===== config.mk =====
export PLATFORM = asap7
export DESIGN_NAME = lsu_ddr3_issue
export DESIGN_NICKNAME = d
export VERILOG_FILES = /design/src/rtl/lsu_ddr3_issue_pkg.sv /design/src/rtl/ddr3_line_buf.sv /design/src/rtl/lsu_ddr3_issue.sv
export SDC_FILE = /design/constraint.sdc
export NUM_CORES = 1
export LEC_CHECK = 0
export BUFFER_PORTS_ARGS = -buffer_cell BUFx4_ASAP7_75t_R
export CORE_ASPECT_RATIO = 1.1
export CORE_MARGIN = 1
export CORE_UTILIZATION = 25
export CORNER = TC
export DETAILED_ROUTE_END_ITERATION = 8
export GPL_TIMING_DRIVEN = 0
export PLACE_DENSITY = 0.48
export SYNTH_ARGS = -nofsm -noshare
export SYNTH_HDL_FRONTEND = slang
export SYNTH_SLANG_ARGS = --single-unit

===== constraint.sdc =====
# times in ps, capacitances in fF
create_clock -name clk -period 360 [get_ports clk]
set_input_delay 0 -clock clk [delete_from_list [all_inputs] [get_ports clk]]
set_output_delay 0 -clock clk [all_outputs]
set_load 1 [all_outputs]

===== src/rtl/lsu_ddr3_issue_pkg.sv =====
// Shared definitions for the LSU-to-DDR3 issue stage: default widths,
// issue FSM state encoding and the line-offset width derivation.
package lsu_ddr3_issue_pkg;
    localparam int DEF_ADDR_W = 32;
    localparam int DEF_DATA_W = 32;
    localparam int DEF_LINE_W = 256;

    typedef enum logic [1:0] {
        ST_IDLE    = 2'd0,
        ST_RD_WAIT = 2'd1,
        ST_WR_WAIT = 2'd2,
        ST_RESP    = 2'd3
    } state_t;

    // Number of word-select bits inside one DDR3 line.
    function automatic int calc_off_w(input int line_w, input int data_w);
        return $clog2(line_w / data_w);
    endfunction
endpackage


===== src/rtl/ddr3_line_buf.sv =====
// Single-line read buffer: tag compare, word read mux, line fill and
// masked single-word update for store hits.
module ddr3_line_buf
    import lsu_ddr3_issue_pkg::*;
#(
    parameter int DATA_W = DEF_DATA_W,
    parameter int LINE_W = DEF_LINE_W,
    parameter int OFF_W  = calc_off_w(DEF_LINE_W, DEF_DATA_W),
    parameter int TAG_W  = DEF_ADDR_W - OFF_W
) (
    input  logic              clk,
    input  logic              reset_n,
    input  logic [TAG_W-1:0]  tag,
    input  logic [OFF_W-1:0]  sel,
    input  logic              fill_en,
    input  logic [TAG_W-1:0]  fill_tag,
    input  logic [LINE_W-1:0] fill_data,
    input  logic              wr_en,
    input  logic [DATA_W-1:0] wr_data,
    output logic              hit,
    output logic [DATA_W-1:0] rd_word
);
    logic              buf_valid;
    logic [TAG_W-1:0]  buf_tag;
    logic [LINE_W-1:0] buf_data;

    assign hit     = buf_valid && (buf_tag == tag);
    assign rd_word = buf_data[sel*DATA_W +: DATA_W];

    // A store miss never allocates; only a hit patches the buffered word.
    always_ff @(posedge clk or negedge reset_n) begin
        if (!reset_n) begin
            buf_valid <= 1'b0;
            buf_tag   <= '0;
            buf_data  <= '0;
        end else if (fill_en) begin
            buf_valid <= 1'b1;
            buf_tag   <= fill_tag;
            buf_data  <= fill_data;
        end else if (wr_en && hit) begin
            buf_data[sel*DATA_W +: DATA_W] <= wr_data;
        end
    end
endmodule


===== src/rtl/lsu_ddr3_issue.sv =====
// LSU request-issue stage: one request in flight, local load hits, DDR3
// commands for misses and stores, edge-detected DDR3 completions.
module lsu_ddr3_issue
    import lsu_ddr3_issue_pkg::*;
#(
    parameter int ADDR_W = DEF_ADDR_W,
    parameter int DATA_W = DEF_DATA_W,
    parameter int LINE_W = DEF_LINE_W,
    localparam int OFF_W = calc_off_w(LINE_W, DATA_W),
    localparam int LANES = LINE_W / DATA_W
) (
    input  logic                    clk,
    input  logic                    reset_n,
    input  logic                    stall_i,
    input  logic                    lsu_valid_i,
    input  logic                    lsu_we_i,
    input  logic [ADDR_W-1:0]       lsu_addr_i,
    input  logic [DATA_W-1:0]       lsu_wdata_i,
    output logic                    lsu_ready_o,
    output logic [DATA_W-1:0]       lsu_rdata_o,
    output logic                    lsu_rvalid_o,
    output logic                    LSUOut2DDR3_en,
    output logic                    SAME_o,
    output logic                    ddr3_cmd_en_o,
    output logic                    ddr3_cmd_we_o,
    output logic [ADDR_W-OFF_W-1:0] ddr3_addr_o,
    output logic [LINE_W-1:0]       ddr3_wdata_o,
    output logic [LANES-1:0]        ddr3_wmask_o,
    input  logic                    DDR3_rdy,
    input  logic [LINE_W-1:0]       ddr3_rdata_i,
    input  logic                    DDR3_w_rdy
);
    state_t                  state;
    logic                    DDR3_rdy_pre;
    logic                    DDR3_w_rdy_pre;
    logic [ADDR_W-OFF_W-1:0] req_tag;
    logic [OFF_W-1:0]        req_sel;
    logic                    buf_hit;
    logic [DATA_W-1:0]       buf_word;

    wire [ADDR_W-OFF_W-1:0] tag_in = lsu_addr_i[ADDR_W-1:OFF_W];
    wire [OFF_W-1:0]        sel_in = lsu_addr_i[OFF_W-1:0];
    wire accept = lsu_valid_i && (state == ST_IDLE) && !stall_i;

    // Simultaneous edges on both completion inputs are treated as noise.
    wire rd_edge = DDR3_rdy && !DDR3_rdy_pre;
    wire wr_edge = DDR3_w_rdy && !DDR3_w_rdy_pre;
    wire rd_done = (state == ST_RD_WAIT) && rd_edge && !wr_edge;
    wire wr_done = (state == ST_WR_WAIT) && wr_edge && !rd_edge;

    assign lsu_ready_o  = (state == ST_IDLE);
    assign lsu_rvalid_o = (state == ST_RESP) && !stall_i;

    ddr3_line_buf #(
        .DATA_W (DATA_W),
        .LINE_W (LINE_W),
        .OFF_W  (OFF_W),
        .TAG_W  (ADDR_W - OFF_W)
    ) u_line_buf (
        .clk       (clk),
        .reset_n   (reset_n),
        .tag       (tag_in),
        .sel       (sel_in),
        .fill_en   (rd_done),
        .fill_tag  (req_tag),
        .fill_data (ddr3_rdata_i),
        .wr_en     (accept && lsu_we_i),
        .wr_data   (lsu_wdata_i),
        .hit       (buf_hit),
        .rd_word   (buf_word)
    );

    always_ff @(posedge clk or negedge reset_n) begin
        if (!reset_n) begin
            state          <= ST_IDLE;
            DDR3_rdy_pre   <= 1'b0;
            DDR3_w_rdy_pre <= 1'b0;
            req_tag        <= '0;
            req_sel        <= '0;
            lsu_rdata_o    <= '0;
            LSUOut2DDR3_en <= 1'b0;
            SAME_o         <= 1'b0;
            ddr3_cmd_en_o  <= 1'b0;
            ddr3_cmd_we_o  <= 1'b0;
            ddr3_addr_o    <= '0;
            ddr3_wdata_o   <= '0;
            ddr3_wmask_o   <= '0;
        end else begin
            DDR3_rdy_pre   <= DDR3_rdy;
            DDR3_w_rdy_pre <= DDR3_w_rdy;
            LSUOut2DDR3_en <= 1'b0;
            SAME_o         <= 1'b0;
            ddr3_cmd_en_o  <= 1'b0;
            case (state)
                ST_IDLE: begin
                    if (accept) begin
                        req_tag <= tag_in;
                        req_sel <= sel_in;
                        if (lsu_we_i) begin
                            LSUOut2DDR3_en <= 1'b1;
                            ddr3_cmd_en_o  <= 1'b1;
                            ddr3_cmd_we_o  <= 1'b1;
                            ddr3_addr_o    <= tag_in;
                            ddr3_wdata_o   <= {LANES{lsu_wdata_i}};
                            ddr3_wmask_o   <= LANES'(1) << sel_in;
                            state          <= ST_WR_WAIT;
                        end else if (buf_hit) begin
                            SAME_o      <= 1'b1;
                            lsu_rdata_o <= buf_word;
                            state       <= ST_RESP;
                        end else begin
                            LSUOut2DDR3_en <= 1'b1;
                            ddr3_cmd_en_o  <= 1'b1;
                            ddr3_cmd_we_o  <= 1'b0;
                            ddr3_addr_o    <= tag_in;
                            ddr3_wdata_o   <= '0;
                            ddr3_wmask_o   <= '0;
                            state          <= ST_RD_WAIT;
                        end
                    end
                end
                ST_RD_WAIT: begin
                    if (rd_done) begin
                        lsu_rdata_o <= ddr3_rdata_i[req_sel*DATA_W +: DATA_W];
                        state       <= ST_RESP;
                    end
                end
                ST_WR_WAIT: begin
                    if (wr_done) state <= ST_IDLE;
                end
                ST_RESP: begin
                    if (!stall_i) state <= ST_IDLE;
                end
                default: state <= ST_IDLE;
            endcase
        end
    end
endmodule


# Yosys cells after proc, flatten, opt, wreduce, memory -nomap -nowiden
# Cells that the tools add are included.
# word_totals
reg_bits	650
inputBits	327
output_inout_bits	331
wordCells	87
# classes
n_addsub	1
eq_ne	11
shift	5
mux	31
n_reduce_logical	24
# ops
op	count
256-bit two-way mux	4
256-bit by 9-bit indexed part select with 32-bit output	2
256-bit bitwise mux	1
32-bit by 34-bit variable shift with 256-bit output (first input constant)	1
32-bit by 34-bit indexed part select with 256-bit output	1
32-bit two-way mux	4
32-bit case mux with 2 select lines	1
29-bit two-way mux	2
8-bit negation with 34-bit output	1
29-bit == test	1
8-bit two-way mux	2
1-bit logical AND	12
2-bit two-way mux	6
1-bit two-way mux	10
2-bit inequality test (second input constant)	5
2-bit case mux with 4 select lines	1
1-bit by 3-bit left shift with 8-bit output (first input constant)	1
1-bit zero test	5
5-bit AND reduction	1
2-bit == test (second input constant)	2
2-bit by 1-bit inequality test with 1-bit output (second input constant)	2
4-bit AND reduction	1
2-bit nonzero test	2
3-bit AND reduction	1
3 further kinds	3

# Longest topological paths before layout
# Gate-level depths: netlist of the first run.
# logic_depth
depth_word	7
ltp_mapped	10
depth_no_buf	8

# Hierarchy
# A second synthesis of the first run with hierarchy kept.
# hier_totals
cells_unflattened	3167
area_unflattened_um2	428.215
# by_module_without_submodules
module	instances	cells_each	area_per_inst_um2	seq_area_each_um2
ddr3_line_buf	1	1964	283.858	108.417
lsu_ddr3_issue	1	1203	144.357	53.071

# Least setup slack after synthesis of the first run
# OpenSTA, ideal clock, no wires.
# synth_path
kind	register to register
from	reg u_line_buf.buf_tag[17]
to	reg u_line_buf.buf_data[125]
setup_time_ps	18.8
t_arrival_ps	360.5
required_ps	341.2
path_slack_ps	-19.3
path_stages_with_launch	10
path_buffers	2
period_less_slack_ps	379.3
cell_sequence	DFFASRHQNx1 -> AO22x1 -> OR5x1 -> OR4x1 -> OR4x1 -> OA33x2 -> BUFx6f -> BUFx6f -> NAND2x1 -> OA21x2
# synth_between
elab_chain_len	4
# synth_lines
element	line	text
start, declared	ddr3_line_buf.sv:24	logic [TAG_W-1:0] buf_tag;
start signal, assigned	ddr3_line_buf.sv:38	buf_tag <= fill_tag;
29-bit == test	ddr3_line_buf.sv:27	assign hit = buf_valid && (buf_tag == tag);
1-bit logical AND	ddr3_line_buf.sv:27	
1-bit logical AND	ddr3_line_buf.sv:40	end else if (wr_en && hit) begin
2-bit nonzero test (no line)	--	
end signal, assigned	ddr3_line_buf.sv:39	buf_data <= fill_data;
end signal, assigned by index	ddr3_line_buf.sv:41	buf_data[sel*DATA_W +: DATA_W] <= wr_data;
end, declared	ddr3_line_buf.sv:25	logic [LINE_W-1:0] buf_data;
# Every way passes these cells.
# A chain may end at the register's enable or synchronous reset.

# Worst setup path in the final report of the first run
# layout_path
from	reg u_line_buf.buf_tag[21]
to	reg u_line_buf.buf_data[124]
# The elaborated chain is that of the path after synthesis.

==> results.cfg, run 1 <==
[global_routing]
grt_usage_pct = 13.4
grt_pass1_wl_um = 27300
grt_overflow = 0
grt_use_m3_pct = 26.3
busiest_layer = M2
grt_pass1_vias = 36400
use_m2_pct = 30.2
grt_max_degree = 99
grt_use_m4_pct = 5.24

[route]
drtIter0Drc = 943
vias_per_cell = 7.42
wl_per_cell_um = 3.49
drc = 0
num_vias = 45700
ant_nets = 0
wl_um = 21500
first_pass_iters = 4

[floorplanning]
die_area_um2 = 1790
num_rows = 156
fp.dieH_um = 44.3
die_w_um = 40.4
start_util_pct = 25.1
io_pins = 658
core_um2 = 1610

[worst_hold_path]
min_path_type = primary input to flip-flop
hold_start = ddr3_rdata_i[139]

[final_layout]
fin_nets = 6074
fin_util_pct = 41.2
stdcell_area_um2 = 665
drive_above_1_share_pct = 64.6
fill_cells = 8470
num_antenna_cells = 0
area_growth_pct = 63.9

[synth]
netlist_instances = 3015
synthArstFlopShare_pct = 100
synth_ff_type = DFFASRHQNx1
yosys-top-cells-area = DFFASRHQNx1 40%, AO21x1 8.6%, BUFx2 7.9%
synth_commonest_cells = 441 x BUFx2, 426 x DFFASRHQNx1, 398 x AO21x1
ys_types = 38
synthMostInstantiatedCell = BUFx2
yosysWarnings = 1
synth_top_cell_by_area = DFFASRHQNx1
ys_seq_area_share_pct = 39.8
synth-seq-cells = 426
avgSynthCellArea_um2 = 0.135
yosysTopAreaCellShare_pct = 39.8
syn_area_um2 = 406

[placement]
placed_area_um2 = 506
io_buffers = 652
gp_congestion = 0.619
place.detailed.hpwl_um = 14700

[timing]
fin_setup_tns_ps = -12237
fmaxAchievable_ghz = 2.39
fin_skew_ps = 12.5
finalWorstSetupSlack_ps = -58.5
slew_headroom_pct = 0.352
setup_viol = 360
rsz0062_at_grt = true
period_needed_ps = 418
worst_pin_slew_ps = 319
hold_ws_ps = 1.92
final_max_slew_viol_count = 0
fin_crit_sh_pct = 116
finalHoldViolCount = 0

[critical_path]
worst_ep_required_time_ps = 444
max_stage_delay_ps = 76
start_kind = flip-flop
reg2reg_from = u_line_buf.buf_tag[21]
setup.worst_path.start = u_line_buf.buf_tag[21]
cp_top_family = simple AND/OR/NAND/NOR gates
cp_cell_sequence = NOR2x1 > OR5x1 > OR4x1 > OR4x2 > OA33x2 > BUFx12f > BUFx12f > NAND2x1 > OA21x2
crit_path_end_kind = flip-flop
cp.arrival_ps = 503
crit_buf_inv = 2
setup.worst_path.class = flip-flop to flip-flop
slowest_stage = DFFASRHQNx1
crit_top_cell = BUFx12f
crit_fanout = 7

[power_and_ir_drop]
power_leakage_nw = 617
ir_drop_uv = 5650
power.density_nw_per_um2 = 14300

[clocking]
cts_tree = built
cts_sinks = 426
cts_buffers = 28
clk_latency_ps = 109
cts_max_path_buffers = 3
h-tree-depth = 1
clk_pin_slew_ps = 19
root_buffer = BUFx8

[outcome]
run_status = complete, but fails checks
violations = setup timing

[run]
maxCapViolCount = 0
-- final timing paths --
check                                            to  slack [ps]  depth (start not counted)
hold / removal             u_line_buf.buf_data[139]           2                          8
max in group asynchronous  u_line_buf.buf_data[166]         140                          9
min in group asynchronous         ddr3_wdata_o[248]          10                          8
setup / recovery           u_line_buf.buf_data[124]         -58                          9
setup reg to reg           u_line_buf.buf_data[124]         -58                          9
hold reg to reg                     ddr3_wmask_o[1]          57                          1
-- cells in the final DEF, fill, tap and decap left out, types with 37 or more instances in the layout --
cell	netlist	final
AND2x2	260	213
NAND2x2	0	73
BUFx3	24	50
INVx1	155	155
AND2x4	0	47
BUFx12f	6	88
OR3x1	41	41
AO21x1	398	397
OA211x2	98	98
BUFx2	441	1921
OA21x2	205	205
BUFx4	0	652
AO22x1	124	123
NAND2x1	164	91
DFFASRHQNx1	426	426
TIEHIx1	1	426
AOI21x1	94	94
BUFx6f	14	46
AND3x1	83	82
NOR2x2	0	69
OA22x2	123	123
NOR2x1	146	77
OAI21x1	37	37
-- layer usage --
metal	wire length (µm)	vias up
M6	9	4
M5	920	14
M4	2770	643
M3	10100	3997
M2	7650	25700
M1	-	15400
M7	20	-
-- area by class of cell --
| class | instances | area, µm² | area share [%] |
|---|---|---|---|
| plain buffers | 484 | 45.3 | 6.81 |
| repair buffers | 2280 | 198 | 29.8 |
| clock inverters | 13 | 1.57 | 0.237 |
| flip-flops and latches | 426 | 161 | 24.3 |
| clock buffers | 39 | 9.89 | 1.49 |
| inverters | 156 | 6.88 | 1.03 |
| well taps | 391 | 11.4 | 1.71 |
| tie cells | 426 | 18.6 | 2.80 |
| multi-input cells | 1945 | 212 | 31.8 |
-- power breakdown --
| part | internal (W) | switching [W] | leakage [nW] | total, W |
|---|---|---|---|---|
| clock network | 0.000594 | 0.000598 | 16.9 | 0.00119 |
| logic | 0.00325 | 0.00217 | 521 | 0.00542 |
| registers | 0.00238 | 0.000541 | 78.3 | 0.00292 |
-- repair_timing --
item                                   4_1_cts  5_1_grt
endpoints found under the hold margin      698      258
cloned                                      26       16
hold buffers                               927      576
setup endpoints to repair                  390      363
resized for setup                          304      207
pin swaps                                   40       66
setup buffers                               57       30
-- state kept, by name, indices dropped and copies added (netlist names), 3 cells and up --
signal               cells
u_line_buf.buf_data    256
ddr3_wdata_o            32
lsu_rdata_o             32
ddr3_addr_o             29
req_tag                 29
u_line_buf.buf_tag      29
ddr3_wmask_o             8
req_sel                  3
-- per-stage QoR --
stage	instances	total power (W)	setup WS, ps
after floorplan	3440	0.00592	-15.4
after global placement	4483	0.00763	-149
after detailed placement	4488	0.00764	-137
after CTS	5550	0.00923	-56.6
after global routing	6160	0.00979	-64.7
final	6160	0.00953	-58.5
-- worst min-delay path, delay by kind of cell --
kind                   cells  cell delay (ps)
AO/OA/AOI/OAI              1                9
buffers and inverters      7              117
-- kinds of logic (layout without fill, tap and decap cells) --
family,after synthesis,count (layout),share of synthesized area (%)
other,1,426,0.0108
flip-flops,426,426,39.8
AO/OA/AOI/OAI,1175,1175,32.1
AND/OR/NAND/NOR,754,755,16.4
XOR/XNOR,15,15,0.593
buffers and inverters,644,2972,11.1
Note: power is estimated with default switching activity, not from simulation.
==> run 2: changes to the inputs <==
--- a/config.mk
+++ b/config.mk
@@ -6,13 +6,15 @@
 export NUM_CORES = 1
 export LEC_CHECK = 0
 export BUFFER_PORTS_ARGS = -buffer_cell BUFx4_ASAP7_75t_R
+export CELL_PAD_IN_SITES_DETAIL_PLACEMENT = 0
+export CELL_PAD_IN_SITES_GLOBAL_PLACEMENT = 1
 export CORE_ASPECT_RATIO = 1.1
 export CORE_MARGIN = 1
-export CORE_UTILIZATION = 25
+export CORE_UTILIZATION = 40
 export CORNER = TC
 export DETAILED_ROUTE_END_ITERATION = 8
 export GPL_TIMING_DRIVEN = 0
-export PLACE_DENSITY = 0.48
+export PLACE_DENSITY = 0.81
 export SYNTH_ARGS = -nofsm -noshare
 export SYNTH_HDL_FRONTEND = slang
 export SYNTH_SLANG_ARGS = --single-unit
==> run 2 against run 1 <==
Against the previous run:
- the flow finishes with violations (hold timing, setup timing)
- global-route usage rose by 4.7 points
- maximum frequency is 0.15% lower
- die area fell by 36%
- cell area fell by 2.8%
- sequential power barely moved
- setup slack got worse by 0.65 ps
- clock power is 3% lower
- clock-buffer cell count is 4 lower
- combinational power fell by 0.9%
- largest power group unchanged
==> results.cfg, run 2 (synthesized netlist as in run 1, its figures left out) <==
[power_and_ir_drop]
ir_drop_uv = 6290
power.density_nw_per_um2 = 14600
power_leakage_nw = 589
p_total_w = 0.00942

[route]
num_vias = 46100
vias_per_cell = 7.72
wl_um = 19400
ant_nets = 0
m4_length_um = 3130
drtIter0Drc = 1122
highest_layer = M7
first_pass_iters = 5
wl_m2_um = 5470
wl_per_cell_um = 3.25
dr_wl_m3_um = 9490
drc = 0

[final_layout]
area_growth_pct = 59.2
finalNonFillerCells = 5971
fin_util_pct = 64.2
final_common_cell = BUFx2
fill_cells = 5090
drive_above_1_share_pct = 63.0
fin_nets = 5970
largest-register = u_line_buf.buf_data
largestRegisters = u_line_buf.buf_data: 256 flops, ddr3_wdata_o: 32 flops, lsu_rdata_o: 32 flops
seqCellArea_um2 = 161
num_antenna_cells = 0
final_cell_mix = 1833 x BUFx2, 652 x BUFx4, 426 x DFFASRHQNx1, 426 x TIEHIx1, 397 x AO21x1
multi_input_area_um2 = 209
largest_register_ffs = 256

[critical_path]
crit_top_cell = OR4x1
cp_cell_sequence = NOR2x1 > OR5x1 > OR4x1 > OR4x1 > OA33x2 > BUFx6f > BUFx12f > NAND2x1 > OA21x2
cp.arrival_ps = 500
setup.worst_path.class = flip-flop to flip-flop
reg2reg_slack_ps = -59
max_stage_delay_ps = 76
crit_fanout = 10
crit_path_end_kind = flip-flop
start_kind = flip-flop
cp_top_family = simple AND/OR/NAND/NOR gates
worst_ep_required_time_ps = 441
slowest_stage = DFFASRHQNx1
crit_buf_inv = 2

[floorplanning]
start_util_pct = 40.3
num_rows = 123
fp.dieH_um = 35.4
die_w_um = 32.4
io_pins = 658
core_um2 = 1010
die_area_um2 = 1150

[global_routing]
grt_usage_pct = 18.1
grt_pass1_wl_um = 24600
grt_max_degree = 121
grt_overflow = 0
grt_pass1_vias = 36300

[clocking]
clk_latency_ps = 107
cts_max_path_buffers = 3
clk_pin_slew_ps = 22
cts_tree = built
root_buffer = BUFx8
cts_sinks = 426
cts_buffers = 27
h-tree-depth = 1

[placement]
dp.cells = 4404
io_buffers = 652
place.detailed.hpwl_um = 12800
gp_congestion = 0.650

[timing]
rsz0062_at_grt = true
final_max_slew_viol_count = 0
hold_ws_ps = -1.44
finalWorstSetupSlack_ps = -59.1
slew_headroom_pct = 7.52
fin_skew_ps = 12.7
period_needed_ps = 419
fmaxAchievable_ghz = 2.39
fin_crit_sh_pct = 116
finalHoldViolCount = 2
worst_pin_slew_ps = 296
setup_viol = 358

[worst_hold_path]
min_path_type = primary input to flip-flop

[outcome]
violations = hold timing, setup timing
run_status = complete, but fails checks

[run]
maxCapViolCount = 0
[run 2: cell count changes in the layout (fill, tap and decap cells not counted), moves of 3 or more]
cell and change:
BUFx2 -88, NAND2x1 +50, NAND2x2 -50, BUFx12f -25
BUFx3 +20, BUFx6f -10, BUFx4f -5, AND2x2 +3
AND2x4 -3
[run 2: power breakdown]
part	leakage, nW	switching (W)	internal, W
logic	494	0.00218	0.00319
registers	78.3	0.000517	0.00238
clock network	16.4	0.000579	0.000571
[run 2: metrics by stage]
stage / setup WS [ps] / setup TNS, ps / cell area, µm²
final: -59.1 / -13479 / 646
after floorplan: -15.4 / -775 / 426
after global placement: -108 / -46411 / 501
after global routing: -64.1 / -15137 / 646
after detailed placement: -76.5 / -17879 / 503
after CTS: -49.4 / -10775 / 601
[run 2: repair_timing]
action | in CTS | in global routing
hold buffers | 907 | 505
hold endpoints to repair | 562 | 242
setup buffers | 52 | 21
pin swaps | 42 | 28
gates cloned | 24 | 10
gates resized for setup | 248 | 100
setup endpoints to repair | 391 | 359
[run 2: worst reg2reg max path: cells and delay by family (launching register included)]
| family | cells | stage delay [ps] |
|---|---|---|
| AO/OA/AOI/OAI | 2 | 79 |
| buffers and inverters | 2 | 56 |
| AND/OR/NAND/NOR | 5 | 182 |
| flip-flops | 1 | 76 |
[run 2: worst paths after layout]
kind / endpoint / from / cells after the start
worst min-delay path: u_line_buf.buf_data[106] / ddr3_rdata_i[106] / 6
min in group asynchronous: ddr3_wdata_o[230] / reset_n / 8
max in group asynchronous: u_line_buf.buf_data[30] / reset_n / 10
worst min register to register: lsu_rdata_o[21] / lsu_rdata_o[21] / 1
worst max register to register: u_line_buf.buf_data[118] / u_line_buf.buf_tag[5] / 9
worst max-delay path: u_line_buf.buf_data[118] / u_line_buf.buf_tag[5] / 9
[run 2: area by class of cell]
cell class                      instances  share of cell area (%)
Multi-Input combinational cell       1945                    32.3
Timing Repair Buffer                 2172                    28.8
Sequential cell                       426                    25.0
Buffer                                488                    6.82
Tie cell                              426                    2.88
Clock buffer                           35                    1.46
Tap cell                              308                    1.39
Inverter                              156                    1.06
Clock inverter                         14                   0.282
Timing Repair inverter                  1                  0.0158
[run 2: per-layer routing]
metal  global-route usage (%)  vias up
M7                          0        -
M4                       6.35      964
M2                       38.4    24400
M6                          0       12
M3                       37.0     5558
M1                          -    15200
M5                       7.12       24
